==> config.mk <==
export PLATFORM = ihp-sg13g2
export DESIGN_NAME = mac_vec_acc
export DESIGN_NICKNAME = d
export VERILOG_FILES = /design/src/rtl/mac_vec_acc.sv
export SDC_FILE = /design/constraint.sdc
export NUM_CORES = 1
export LEC_CHECK = 0
export BUFFER_PORTS_ARGS = -buffer_cell sg13g2_buf_2
export CORE_ASPECT_RATIO = 1.75
export CORE_MARGIN = 30
export CORE_UTILIZATION = 60
export DETAILED_ROUTE_END_ITERATION = 10
export PLACE_DENSITY = 0.8
export SYNTH_ARGS = -nofsm -noshare
export SYNTH_HDL_FRONTEND = slang
export SYNTH_SLANG_ARGS = --single-unit
==> constraint.sdc <==
create_clock -name clk -period 4.81 [get_ports clk]
set_input_delay 0.481 -clock clk [delete_from_list [all_inputs] [get_ports clk]]
set_output_delay 0.481 -clock clk [all_outputs]
set_load 0.02 [all_outputs]
==> src/rtl/mac_vec_acc.sv <==
// mac_vec_acc: multi-lane dot-product multiply-accumulate with handshakes.
//
// Each job accumulates 'len' beats. Every beat carries 'lanes' A/B operand
// pairs. When the last beat has been added, one result is presented on
// out/overflow and held until the consumer accepts it.
//
// Ports:
//   clk       clock, rising edge
//   reset     synchronous active-low reset
//   format    0 = two's complement, 1 = sign-magnitude (taken from first beat)
//   sat_en    1 = saturate, 0 = wrap (two's complement only; first beat)
//   len       beats per job (0 behaves as 1; taken from first beat)
//   in_valid  beat valid
//   in_ready  block can accept a beat
//   A, B      packed lane operands, lane i = X[i*bw +: bw]
//   out_valid result valid
//   out_ready consumer accepts result
//   out       result in the job's format
//   overflow  set if any accumulate step of the job clamped or wrapped
module mac_vec_acc #(
  parameter int bw      = 8,
  parameter int psum_bw = 16,
  parameter int lanes   = 4,
  parameter int len_bw  = 8
) (
  input  logic                  clk,
  input  logic                  reset,
  input  logic                  format,
  input  logic                  sat_en,
  input  logic [len_bw-1:0]     len,
  input  logic                  in_valid,
  output logic                  in_ready,
  input  logic [lanes*bw-1:0]   A,
  input  logic [lanes*bw-1:0]   B,
  output logic                  out_valid,
  input  logic                  out_ready,
  output logic [psum_bw-1:0]    out,
  output logic                  overflow
);

  localparam int DOT_W  = 2*bw + $clog2(lanes);
  localparam int STEP_W = psum_bw + DOT_W;

  localparam logic signed [STEP_W-1:0] TC_MAX = STEP_W'({1'b0, {(psum_bw-1){1'b1}}});
  localparam logic signed [STEP_W-1:0] TC_MIN = -TC_MAX - STEP_W'(1);
  // Sign-magnitude range is symmetric: there is no code for -2^(psum_bw-1).
  localparam logic signed [STEP_W-1:0] SM_MIN = -TC_MAX;

  localparam logic [len_bw-1:0] ONE = len_bw'(1);

  typedef enum logic [1:0] {
    S_IDLE  = 2'd0,
    S_ACC   = 2'd1,
    S_DRAIN = 2'd2,
    S_DONE  = 2'd3
  } state_t;

  function automatic logic signed [bw-1:0] sm_to_tc(input logic [bw-1:0] x);
    logic signed [bw-1:0] m;
    m = {1'b0, x[bw-2:0]};
    return x[bw-1] ? -m : m;
  endfunction

  function automatic logic [psum_bw-1:0] tc_to_sm(input logic signed [psum_bw-1:0] x);
    logic signed [psum_bw-1:0] m;
    m = x[psum_bw-1] ? -x : x;
    return {x[psum_bw-1], m[psum_bw-2:0]};
  endfunction

  function automatic logic signed [DOT_W-1:0] lane_dot(
    input logic [lanes*bw-1:0] a,
    input logic [lanes*bw-1:0] b,
    input logic                fmt
  );
    logic signed [DOT_W-1:0]  acc;
    logic signed [bw-1:0]     ai;
    logic signed [bw-1:0]     bi;
    logic signed [2*bw-1:0]   ae;
    logic signed [2*bw-1:0]   be;
    acc = '0;
    for (int i = 0; i < lanes; i++) begin
      ai = a[i*bw +: bw];
      bi = b[i*bw +: bw];
      if (fmt) begin
        ai = sm_to_tc(a[i*bw +: bw]);
        bi = sm_to_tc(b[i*bw +: bw]);
      end
      ae  = (2*bw)'(ai);
      be  = (2*bw)'(bi);
      acc = acc + DOT_W'(ae * be);
    end
    return acc;
  endfunction

  // Returns {overflow, new_psum}.
  function automatic logic [psum_bw:0] acc_step(
    input logic signed [psum_bw-1:0] ps,
    input logic signed [DOT_W-1:0]   d,
    input logic                      fmt,
    input logic                      sat
  );
    logic signed [STEP_W-1:0] s;
    logic [psum_bw-1:0]       v;
    logic                     o;
    s = STEP_W'(ps) + STEP_W'(d);
    v = s[psum_bw-1:0];
    o = 1'b0;
    if (fmt) begin
      if (s > TC_MAX) begin
        v = TC_MAX[psum_bw-1:0];
        o = 1'b1;
      end else if (s < SM_MIN) begin
        v = SM_MIN[psum_bw-1:0];
        o = 1'b1;
      end
    end else if (s > TC_MAX || s < TC_MIN) begin
      o = 1'b1;
      if (sat) begin
        v = (s > TC_MAX) ? TC_MAX[psum_bw-1:0] : TC_MIN[psum_bw-1:0];
      end
    end
    return {o, v};
  endfunction

  state_t                      r_state;
  state_t                      w_state_nxt;
  logic [len_bw-1:0]           r_cnt;
  logic [len_bw-1:0]           r_len;
  logic                        r_fmt;
  logic                        r_sat;
  logic [lanes*bw-1:0]         r_a_p0;
  logic [lanes*bw-1:0]         r_b_p0;
  logic                        r_vld_p0;
  logic signed [psum_bw-1:0]   r_psum;
  logic                        r_ovf;

  logic                        w_accept;
  logic [len_bw-1:0]           w_len_eff;
  logic [len_bw-1:0]           w_cnt_inc;
  logic signed [DOT_W-1:0]     w_dot_p1;
  logic [psum_bw:0]            w_step_p1;

  assign w_len_eff = (len == '0) ? ONE : len;
  assign w_cnt_inc = r_cnt + ONE;
  assign w_accept  = in_valid && in_ready;

  always_comb begin
    w_state_nxt = r_state;
    in_ready    = 1'b0;
    out_valid   = 1'b0;
    case (r_state)
      S_IDLE: begin
        in_ready = 1'b1;
        if (in_valid) w_state_nxt = (w_len_eff == ONE) ? S_DRAIN : S_ACC;
      end
      S_ACC: begin
        in_ready = 1'b1;
        if (in_valid && (w_cnt_inc == r_len)) w_state_nxt = S_DRAIN;
      end
      S_DRAIN: w_state_nxt = S_DONE;
      S_DONE: begin
        out_valid = 1'b1;
        if (out_ready) w_state_nxt = S_IDLE;
      end
      default: w_state_nxt = S_IDLE;
    endcase
  end

  // Stage p1: dot product of the registered beat plus the accumulate step.
  assign w_dot_p1  = lane_dot(r_a_p0, r_b_p0, r_fmt);
  assign w_step_p1 = acc_step(r_psum, w_dot_p1, r_fmt, r_sat);

  always_ff @(posedge clk) begin
    if (!reset) begin
      r_state  <= S_IDLE;
      r_cnt    <= '0;
      r_len    <= '0;
      r_fmt    <= 1'b0;
      r_sat    <= 1'b0;
      r_a_p0   <= '0;
      r_b_p0   <= '0;
      r_vld_p0 <= 1'b0;
      r_psum   <= '0;
      r_ovf    <= 1'b0;
    end else begin
      r_state  <= w_state_nxt;
      // Stage p0: operand capture.
      r_vld_p0 <= w_accept;
      if (w_accept) begin
        r_a_p0 <= A;
        r_b_p0 <= B;
      end
      // A first beat is only accepted in IDLE, where no add is pending,
      // so clearing the sum cannot collide with an accumulate.
      if (w_accept && r_state == S_IDLE) begin
        r_fmt  <= format;
        r_sat  <= sat_en;
        r_len  <= w_len_eff;
        r_cnt  <= ONE;
        r_psum <= '0;
        r_ovf  <= 1'b0;
      end else begin
        if (w_accept) r_cnt <= w_cnt_inc;
        if (r_vld_p0) begin
          r_psum <= w_step_p1[psum_bw-1:0];
          r_ovf  <= r_ovf | w_step_p1[psum_bw];
        end
      end
    end
  end

  assign out      = r_fmt ? tc_to_sm(r_psum) : r_psum;
  assign overflow = r_ovf;

endmodule

==> Word level (Yosys, flattened, before mapping) <==
Cells that the tools add are included.
{ "op_classes": {"addsub": 14, "mul": 4, "n_lt_le_gt_ge": 3, "eq_ne": 8, "muxes": 38, "bitwise": 2, "n_reduce_logical": 10} }
{ "ops": {"columns": ["cell", "count"], "rows": [
  ["$mux 8", 17],
  ["$mux 16", 6],
  ["$mul 8x8->16", 4],
  ["$neg 7->8", 8],
  ["$lt 19x16->1 const B", 2],
  ["$mux 15", 2],
  ["$add 16x18->19", 1],
  ["$gt 19x16->1 const B", 1],
  ["$add 17x16->18", 1],
  ["$add 18x16->18", 1],
  ["$add 16x16->17", 1],
  ["$neg 15->15", 1],
  ["$add 8x1->8 const B", 1],
  ["$eq 8x1->1 const B", 1],
  ["$eq 8x8->1", 1],
  ["$logic_not 8->1", 1],
  ["$mux 1", 8],
  ["$mux 2", 4],
  ["$pmux 2 s4", 1],
  ["$ne 2x2->1 const B", 3],
  ["$eq 2x2->1 const B", 2],
  ["$reduce_or 2->1", 2],
  ["$logic_and 1x1->1", 3],
  ["$reduce_and 3->1", 1],
  ["6 further kinds", 6]
]} }
{ "word_totals": {"regBits": 102, "in_bits": 78, "out_inout_bits": 19, "elab_cells": 90} }

==> Logic depth before layout (Yosys ltp) <==
Gate-level depths: netlist of the first run.
{ "logic_depth": {"word_depth": 13, "depth_mapped": 45, "mapped_depth_nobuf": 29} }

==> Worst setup path after synthesis of the first run <==
OpenSTA, ideal clock, no wires.
{ "synth_path": {"path_kind": "register to register", "start": "register r_fmt", "end": "register r_psum[13]", "setup_ps": 138, "arrival_time_ps": 4578, "required_ps": 4672, "setup_slack_ps": 94, "path_stages_with_launch": 42, "n_path_buf": 12, "synth_period_minus_slack_ps": 4716, "cell_sequence": "dfrbpq_1 > buf_8 > buf_16 > nand2_1 > buf_4 > or3_1 > buf_4 > a21oi_1 > a21oi_1 > or2_1 > buf_1 > a221oi_1 > nand4_1 > xnor2_1 > xnor2_1 > xnor2_1 > a21o_1 > buf_1 > (+6 left out) > buf_4 > a21o_1 > a22oi_1 > buf_4 > o21ai_1 > buf_4 > a21oi_2 > o21ai_1 > o21ai_1 > xor2_1 > a21o_2 > buf_8 > nand3b_1 > nor2b_2 > buf_8 > buf_16 > nand2b_1 > a221oi_1"} }
{ "synth_between": {"elab_chain_cells": 11, "elab_cells_between_ends": 26, "cone_classes": "4 x add/sub; 4 x mul; 3 x order compare; 14 x mux; 1 x reduce/logical"} }
{ "synth_rtl": {"columns": ["item", "line", "source"], "rows": [
  ["start: declaration", "129", "logic r_fmt;"],
  ["start signal: assignment", "196", "r_fmt <= format;"],
  ["$mux 8", "84", "if (fmt) begin"],
  ["$mul 8x8->16", "90", "acc = acc + DOT_W'(ae * be);"],
  ["$add 16x16->17", "90", null],
  ["$add 17x16->18", "90", null],
  ["$add 18x16->18", "90", null],
  ["$add 16x18->19", "105", "s = STEP_W'(ps) + STEP_W'(d);"],
  ["$gt 19x16->1", "109, 116, 119", null],
  ["$mux 16", "119", "v = (s > TC_MAX) ? TC_MAX[psum_bw-1:0] : TC_MIN[psum_bw-1:0];"],
  ["$mux 16", "118", "if (sat) begin"],
  ["$mux 16", "116", "end else if (s > TC_MAX || s < TC_MIN) begin"],
  ["$mux 16 (*)", "108", "if (fmt) begin"],
  ["end signal: assignment", "205", "r_psum <= w_step_p1[psum_bw-1:0];"],
  ["end: declaration", "134", "logic signed [psum_bw-1:0] r_psum;"]
]} }
Mark *: on every way between the ends. The rest lies on a longest branch, timed or not.
A chain may end at the register's enable or synchronous reset.

==> Worst setup path in the final report of the first run <==
{ "layout_path": {"start": "register r_b_p0[25]", "end": "register r_psum[0]"} }
{ "layout_between": {"elab_chain_cells": 11, "elab_cells_between_ends": 16, "cone_classes": "3 x add/sub; 1 x mul; 3 x order compare; 8 x mux; 1 x reduce/logical"} }
{ "layout_rtl": {"columns": ["item", "line", "source"], "rows": [
  ["start: declaration", "132", "logic [lanes*bw-1:0] r_b_p0;"],
  ["start signal: assignment", "181", "r_b_p0 <= '0;"],
  ["start signal: assignment", "191", "r_b_p0 <= B;"],
  ["$neg 7->8", "61", "return x[bw-1] ? -m : m;"],
  ["$mux 8", "61", null],
  ["$mux 8 (*)", "84", null],
  ["$mul 8x8->16 (*)", "90", null],
  ["$add 18x16->18 (*)", "90", null],
  ["$add 16x18->19 (*)", "105", null],
  ["$gt 19x16->1", "109, 116, 119", null],
  ["$mux 16", "119", null],
  ["$mux 16", "118", null],
  ["$mux 16", "116", null],
  ["$mux 16 (*)", "108", null]
]} }
Marks and branches as above.

==> results of run 1 <==
## routing by layer
layer | GRT usage [%] | routed length (um) | vias up | part of all wire (%)
Metal2 | 40.52 | 68260 | 17200 | 45
Metal5 | 0 | 221 | - | 0.15
Metal4 | 7.075 | 36870 | 90 | 24
Metal1 | - | - | 18380 | -
Metal3 | 15.75 | 46410 | 3717 | 31
## Yosys cell counts (9+ instances only)
library cell | count | area (um2)
nor2b_1 | 64 | 580.6
buf_4 | 64 | 929.0
a21o_1 | 127 | 1613
nor3_1 | 128 | 1161
and4_1 | 24 | 348.4
or4_1 | 14 | 203.2
inv_1 | 97 | 528.0
xor2_1 | 165 | 2395
buf_8 | 22 | 518.9
xnor2_1 | 481 | 6982
and3_1 | 50 | 635.0
and2_1 | 133 | 1207
a22oi_1 | 157 | 1703
mux2_1 | 36 | 653.2
buf_1 | 453 | 3288
nand3_1 | 165 | 1497
nor4_2 | 9 | 196.0
a21oi_1 | 428 | 3883
or3_1 | 41 | 520.7
nand3b_1 | 32 | 406.4
a221oi_1 | 123 | 1785
nand4_1 | 97 | 1056
or2_1 | 72 | 653.2
nor2_1 | 383 | 2780
nor4_1 | 47 | 511.7
buf_2 | 171 | 1551
o21ai_1 | 460 | 4173
nand2b_1 | 176 | 1597
dfrbpq_1 | 102 | 4997
nand2_1 | 525 | 3810
## state kept, by name, indices dropped and copies added (netlist names), 2 cells and up
register and count:
r_b_p0 32, r_len 8, r_a_p0 32, r_state 2
r_cnt 8, r_psum 16
## placed cells by master, fill, tap and decap left out, types with 165 or more instances in the layout
cell / count
a21oi_1: 409
buf_2: 293
o21ai_1: 460
nand2_1: 503
nand2b_1: 175
xor2_1: 165
nor2_1: 379
buf_1: 1175
xnor2_1: 481
nand3_1: 165
## stage by stage
step | TNS (ns) | cell area [um2] | power [W]
6_report | -5.603 | 60910 | 0.006998
5_1_grt | -12.03 | 60910 | 0.007473
4_1_cts | -1.154 | 60600 | 0.006793
3_5_place_dp | -3.025 | 57430 | 0.005705
3_3_place_gp | -0.3986 | 57430 | 0.005580
2_1_floorplan | 0 | 53180 | 0.004501
## cell type report
class,instances,area share [%]
clock inverters,10,0.08937
multi-input cells,3950,67.07
repair buffers,1561,21.27
inverters,98,0.8788
clock buffers,17,1.266
tie cells,102,1.215
flip-flops and latches,102,8.213
## logic make-up after synthesis
kind of cell	synth area share (%)
muxes	1.245
buffers and inverters	13.18
AOI/OAI and AO/OA	25.31
xor gates and xnor gates	17.88
DFF	9.528
other	0.01384
and+or+nand+nor	32.84
## where the power goes
part | switching, W | internal (W) | total (W)
clock network | 0.000319 | 0.000517 | 0.000838
logic | 0.00263 | 0.00225 | 0.00488
registers | 0.0000524 | 0.00123 | 0.00128
## worst max-delay path, delay by kind of cell, from the launching register on
kind                      cells  cell delay, ns
muxes                         1            0.16
and+or+nand+nor              12            1.49
buffers and inverters        19            1.81
DFF                           1            0.23
AOI/OAI and AO/OA             5            0.66
xor gates and xnor gates      4            0.71
## path summary, 6_finish.rpt
path | from | end | slack, ns | cells after the start
setup / recovery | r_b_p0[25] | r_psum[0] | -0.41 | 41
hold / removal | r_len[7] | r_len[7] | 0.32 | 2
setup reg to reg | r_b_p0[25] | r_psum[0] | -0.41 | 41
hold reg to reg | r_len[7] | r_len[7] | 0.32 | 2
## repair_timing
action,4_1_cts,5_1_grt
gates resized for setup,108,28
endpoints found under the setup margin,17,17
setup buffers,235,25
pin swaps,210,68
==> results.txt, run 1 <==
----------------------------------------------------
[Run status]
  Outcome ... complete, but fails checks
  Failing checks ... max-fanout violations, negative setup slack

[Timing]
  Worst Clk Skew ... 0.02689 ns
  Worst Setup Slack, final ... -0.4145 ns
  F_max ... 0.1914 GHz
  Hold Worst Slack ... 0.3206 ns
  Share of the cycle needed by the critical path after routing ... 108.6%
  Unrepaired setup endpoints after global routing ... yes
  Time the final worst path needs with I/O delays and setup ... 5.225 ns
  Final Slew Violations ... 0
  Rel. slew slack ... 71.97%
  Setup Viol. Count Final ... 17
  Final Hold Fails ... 0
  Number of max-fanout violations in the final report ... 1
  Worst-margin pin slew ... 0.7028 ns

[Worst setup path]
  Largest stage delay on the critical path ... 0.30 ns
  Slowest stage cell, crit path ... a221oi_1
  CP Class ... reg2reg
  Critical path required time ... 4.92 ns
  Crit path top cell by count ... buf_1
  Startpoint type of the worst setup path ... flip-flop
  Data arrival, critical path ... 5.33 ns
  Highest net fanout along the worst path ... 6
  Category of the worst setup path capture point ... flip-flop

[Floorplanning]
  Row Count ... 103
  Starting utilization of the core area ... 60.36%
  Height of the die ... 451.1 um
  Tapcells inserted ... 0
  Die Area ... 0.1279 mm2
  Horiz. Die Dim ... 283.5 um
  Area inside the core boundary ... 0.08690 mm2
  Top-level I/O count ... 97

[CTS]
  Number of buffers created by CTS ... 17
  Clock-pin slew on the worst setup and hold paths ... 0.03 ns
  # H-tree levels ... 4
  Max Buffers Root-to-Sink ... 2
  Clock sink count ... 102
  Clock latency of the later-clocked register in the worst-skew pair ... 0.25 ns
  Hold-fix buffer count after cts ... 0
  TritonCTS clock tree ... built
  Clock root buffer ... buf_16

[Final layout]
  Filler cell count in the final layout ... 4410
  Nets@finish ... 5910
  Final cell utilization of the core ... 70.09%
  Multi-input gate area in the final layout ... 0.04085 mm2
  Share of cells above drive strength 1 ... 8.459%
  Non-filler instance count after layout ... 5840
  Synthesis-to-finish area growth ... 16.13%
  Number of antenna cells inserted ... 0
  Sequential standard cell area ... 0.005002 mm2

[Drt]
  Violation count after the first detailed-route iteration ... 4343
  Drt wl/cell ... 25.99 um
  Total DRC errors in the routed layout ... 0
  Total number of vias ... 39390
  Number of nets with antenna violations after routing ... 0
  Number of search-and-repair iterations in the first detailed-routing pass ... 5
  Post-detailed-routing wire length ... 151.8 mm
  Average vias per placed instance ... 6.744

[Global routing]
  Global Route Usage Sum ... 14.96%
  Via count of the first global-routing pass ... 33680
  Global-route wire length before repair ... 227.4 mm
  Residual overflow from global routing ... 0
  Largest net degree at the start of global routing ... 17
  Initial antenna violation count ... 0

[Synthesis]
  Sequential-to-total area share from yosys stat ... 9.528%
  Top_reg_cell synth ... dfrbpq_1
  #FFs+latches synth ... 102
  Gate count of the mapped netlist ... 4863
  Average footprint of a synthesized cell ... 10.79 um2
  Count of warnings emitted by yosys ... 1
  Number of distinct standard cells referenced by the synthesized netlist ... 39
  Post-synth design cell area ... 0.05245 mm2

[Placed design]
  IO Port Bufs ... 96
  Placed Instances ... 5558
  Estimated wirelength of the detail-placed design ... 123.0 mm
  Worst setup timing slack at the placement stage ... -0.2135 ns
  Final weighted congestion in routability-driven placement ... 0.6286

[Power]
  Worst VDD drop ... 0.007053 V
  Static Leak ... 1972 nW
  Power per Cell Area ... 114.9 mW/mm2

[Flow run]
  Max-capacitance violation count ... 0

[Hold path]
  Worst hold-check path type ... reg2reg

----------------------------------------------------
No activity file was read; power rests on OpenSTA's default activity.
==> inputs of run 2 (changes only) <==
--- a/config.mk
+++ b/config.mk
@@ -6,11 +6,14 @@
 export NUM_CORES = 1
 export LEC_CHECK = 0
 export BUFFER_PORTS_ARGS = -buffer_cell sg13g2_buf_2
+export CELL_PAD_IN_SITES_DETAIL_PLACEMENT = 0
+export CELL_PAD_IN_SITES_GLOBAL_PLACEMENT = 1
 export CORE_ASPECT_RATIO = 1.75
 export CORE_MARGIN = 30
-export CORE_UTILIZATION = 60
+export CORE_UTILIZATION = 45
+export CTS_BUF_LIST = sg13g2_buf_8
 export DETAILED_ROUTE_END_ITERATION = 10
-export PLACE_DENSITY = 0.8
+export PLACE_DENSITY_LB_ADDON = 0.1
 export SYNTH_ARGS = -nofsm -noshare
 export SYNTH_HDL_FRONTEND = slang
 export SYNTH_SLANG_ARGS = --single-unit
==> results.txt, run 2 (same netlist as run 1, synthesis figures left out) <==
----------------------------------------------------
[CTS]
  TritonCTS clock tree ... built
  # H-tree levels ... 4 (unchanged)
  Hold-fix buffer count after cts ... 0 (unchanged)
  Clock root buffer ... buf_8
  Number of buffers created by CTS ... 17 (unchanged)
  Max Buffers Root-to-Sink ... 2 (unchanged)
  Clock-pin slew on the worst setup and hold paths ... 0.04 ns (about the same)
  Clock sink count ... 102 (unchanged)
  Clock latency of the later-clocked register in the worst-skew pair ... 0.28 ns (+0.03 ns)

[Worst setup path]
  Startpoint type of the worst setup path ... flip-flop
  Highest net fanout along the worst path ... 8 (+2)
  Category of the worst setup path capture point ... flip-flop
  CP Class ... reg2reg
  Crit path top cell by count ... o21ai_1
  Critical path's top delay family ... compound AO/OA/AOI/OAI gates
  Number of buffer and inverter stages on the critical path ... 13 (-6)
  Data arrival, critical path ... 5.15 ns (-0.18 ns)
  Largest stage delay on the critical path ... 0.24 ns (-0.06 ns)
  Slowest stage cell, crit path ... dfrbpq_2
  Critical path required time ... 4.96 ns (+0.04 ns)

[Drt]
  Violation count after the first detailed-route iteration ... 3290 (-24%)
  DRT Metal2 WL ... 88.11 mm (+29%)
  Total DRC errors in the routed layout ... 0 (unchanged)
  Wire length on Metal4 ... 27.66 mm (-25%)
  Post-detailed-routing wire length ... 166.7 mm (+9.8%)
  Average vias per placed instance ... 6.092 (-9.7%)
  Drt wl/cell ... 25.71 um (-1.1%)
  Number of search-and-repair iterations in the first detailed-routing pass ... 5 (unchanged)
  Routed Metal3 length ... 50.85 mm (+9.6%)
  Number of nets with antenna violations after routing ... 0 (unchanged)
  Highest metal layer with signal wires ... Metal5
  Total number of vias ... 39500 (+0.30%)

[Power]
  Power per Cell Area ... 106.6 mW/mm2 (-7.2%)
  Sequential power share ... 18.1% (-0.2 points)
  Clk network pwr share ... 7.8% (-4.2 points)
  Worst VDD drop ... 0.009506 V (+35%)
  Sw Share ... 43.36% (+0.48 points)
  Logic gate share of total power ... 74.2% (+4.5 points)
  Static Leak ... 3318 nW (+68%)
  Internal Dissipation ... 0.004004 W (+0.21%)
  Net switching power ... 0.003068 W (+2.2%)

[Flow run]
  Max-capacitance violation count ... 0 (unchanged)

[Timing]
  Final total negative setup slack ... -2.725 ns (+2.878 ns)
  Unrepaired setup endpoints after global routing ... yes
  Final Hold Fails ... 0 (unchanged)
  Worst-margin pin slew ... 0.6327 ns (-0.07006 ns)
  Time the final worst path needs with I/O delays and setup ... 5.005 ns (-0.2199 ns)
  F_max ... 0.1998 GHz (+4.4%)
  Worst Setup Slack, final ... -0.1947 ns (+0.2199 ns)
  Number of max-fanout violations in the final report ... 1 (unchanged)
  Rel. slew slack ... 74.76% (+2.8 points)
  Worst Clk Skew ... 0.02228 ns (-0.004604 ns)
  Final Slew Violations ... 0 (unchanged)
  Share of the cycle needed by the critical path after routing ... 104.0% (-4.6 points)
  Setup Viol. Count Final ... 17 (unchanged)

[Global routing]
  Global Route Usage Sum ... 12.99% (-2.0 points)
  Largest net degree at the start of global routing ... 17 (unchanged)
  Initial antenna violation count ... 0 (unchanged)
  Via count of the first global-routing pass ... 34860 (+3.5%)
  Global-route wire length before repair ... 246.8 mm (+8.5%)
  Residual overflow from global routing ... 0 (unchanged)

[Floorplanning]
  Top-level I/O count ... 97 (unchanged)
  Die Area ... 0.1627 mm2 (+27%)
  Starting utilization of the core area ... 45.24% (-15 points)
  Horiz. Die Dim ... 318.1 um (+12%)
  Height of the die ... 511.6 um (+13%)
  Row Count ... 119 (+16%)
  Tapcells inserted ... 0 (unchanged)
  Area inside the core boundary ... 0.1159 mm2 (+33%)

[Placed design]
  Final weighted congestion in routability-driven placement ... 0.5778 (-8.1%)
  Worst setup timing slack at the placement stage ... -0.3334 ns (-0.1199 ns)
  Estimated wirelength of the detail-placed design ... 143.6 mm (+17%)
  IO Port Bufs ... 96 (unchanged)

[Final layout]
  Synthesis-to-finish area growth ... 26.50%
  Filler cell count in the final layout ... 7357 (+67%)
  Share of cells above drive strength 1 ... 10.80% (+2.3 points)
  Leading cell types in the layout, fill and taps excluded ... buf_1 (1653), nand2_1 (505), xnor2_1 (481)
  Number of antenna cells inserted ... 0 (unchanged)
  Biggest regs ... r_a_p0: 32 flops, r_b_p0: 32 flops, r_psum: 16 flops
  Most common cell after layout, fill and taps aside ... buf_1
  Nets@finish ... 6554 (+11%)

[Hold path]
  Worst hold-check path type ... reg2reg

[Run status]
  Failing checks ... max-fanout violations, negative setup slack
  Outcome ... complete, but fails checks

----------------------------------------------------
==> run 2: changes by cell type in the layout (fill, tap and decap cells not counted), sizes merged <==
cell	change
buf	+644
==> run 2: worst reg2reg max path, delay by kind of cell (launching register included) <==
family	cells	stage delay [ns]
flops	1	0.24
mux	1	0.16
xor+xnor	4	0.62
simple gates	4	0.38
buf+inv	13	1.42
compound gates	18	2.08
==> run 2: cell type report <==
cell class / count / area [um2] / share of cell area, %
Multi-Input combinational cell: 3950 / 41070 / 61.90
Tie cell: 102 / 740.3 / 1.116
Clock inverter: 10 / 54.43 / 0.08204
Clock buffer: 17 / 401.0 / 0.6044
Sequential cell: 102 / 5004 / 7.542
Inverter: 98 / 535.2 / 0.8067
Timing Repair Buffer: 2205 / 18550 / 27.95
==> run 2: power groups by stage <==
| stage | Clock, W | Combinational, W | Sequential, W |
|---|---|---|---|
| after floorplan | 0 | 0.00325 | 0.00125 |
| after global placement | 0 | 0.00463 | 0.00129 |
| after detailed placement | 0 | 0.00469 | 0.00129 |
| after CTS | 0.000571 | 0.00508 | 0.00128 |
| after global routing | 0.000601 | 0.00577 | 0.00129 |
| final | 0.000549 | 0.00525 | 0.00128 |
==> run 2: per-layer routing <==
metal   global-route usage (%)  vias to the layer above
Metal3                   13.92                     2164
Metal1                       -                    19690
Metal5                       0                        -
Metal4                   4.374                       22
Metal2                   36.50                    17630
==> run 2: through the flow <==
stage | instance area (um2) | std cells | power, W | hold WS, ns | utilization (%)
after floorplan | 53180 | 4964 | 0.004501 | 0.2929 | -
after global placement | 62700 | 6158 | 0.005922 | 0.3053 | 54.08
after detailed placement | 62700 | 6158 | 0.005982 | 0.3145 | 54.08
after CTS | 65540 | 6415 | 0.006931 | 0.2501 | 56.53
after global routing | 66350 | 6484 | 0.007660 | 0.2516 | 57.22
final | 66350 | 6484 | 0.007075 | 0.3193 | 57.22
==> run 2: path summary, 6_finish.rpt <==
check	from	cells past startpoint	to	slack, ns
worst max-delay path	r_fmt	40	r_psum[5]	-0.19
worst min-delay path	r_len[2]	2	r_len[2]	0.32
worst max register to register	r_fmt	40	r_psum[5]	-0.19
worst min register to register	r_len[2]	2	r_len[2]	0.32
==> run 2: what timing repair did <==
item | in CTS | in global routing
resized for setup | 130 | 66
pin swaps | 260 | 171
setup buffers | 233 | 79
endpoints found under the setup margin | 17 | 17
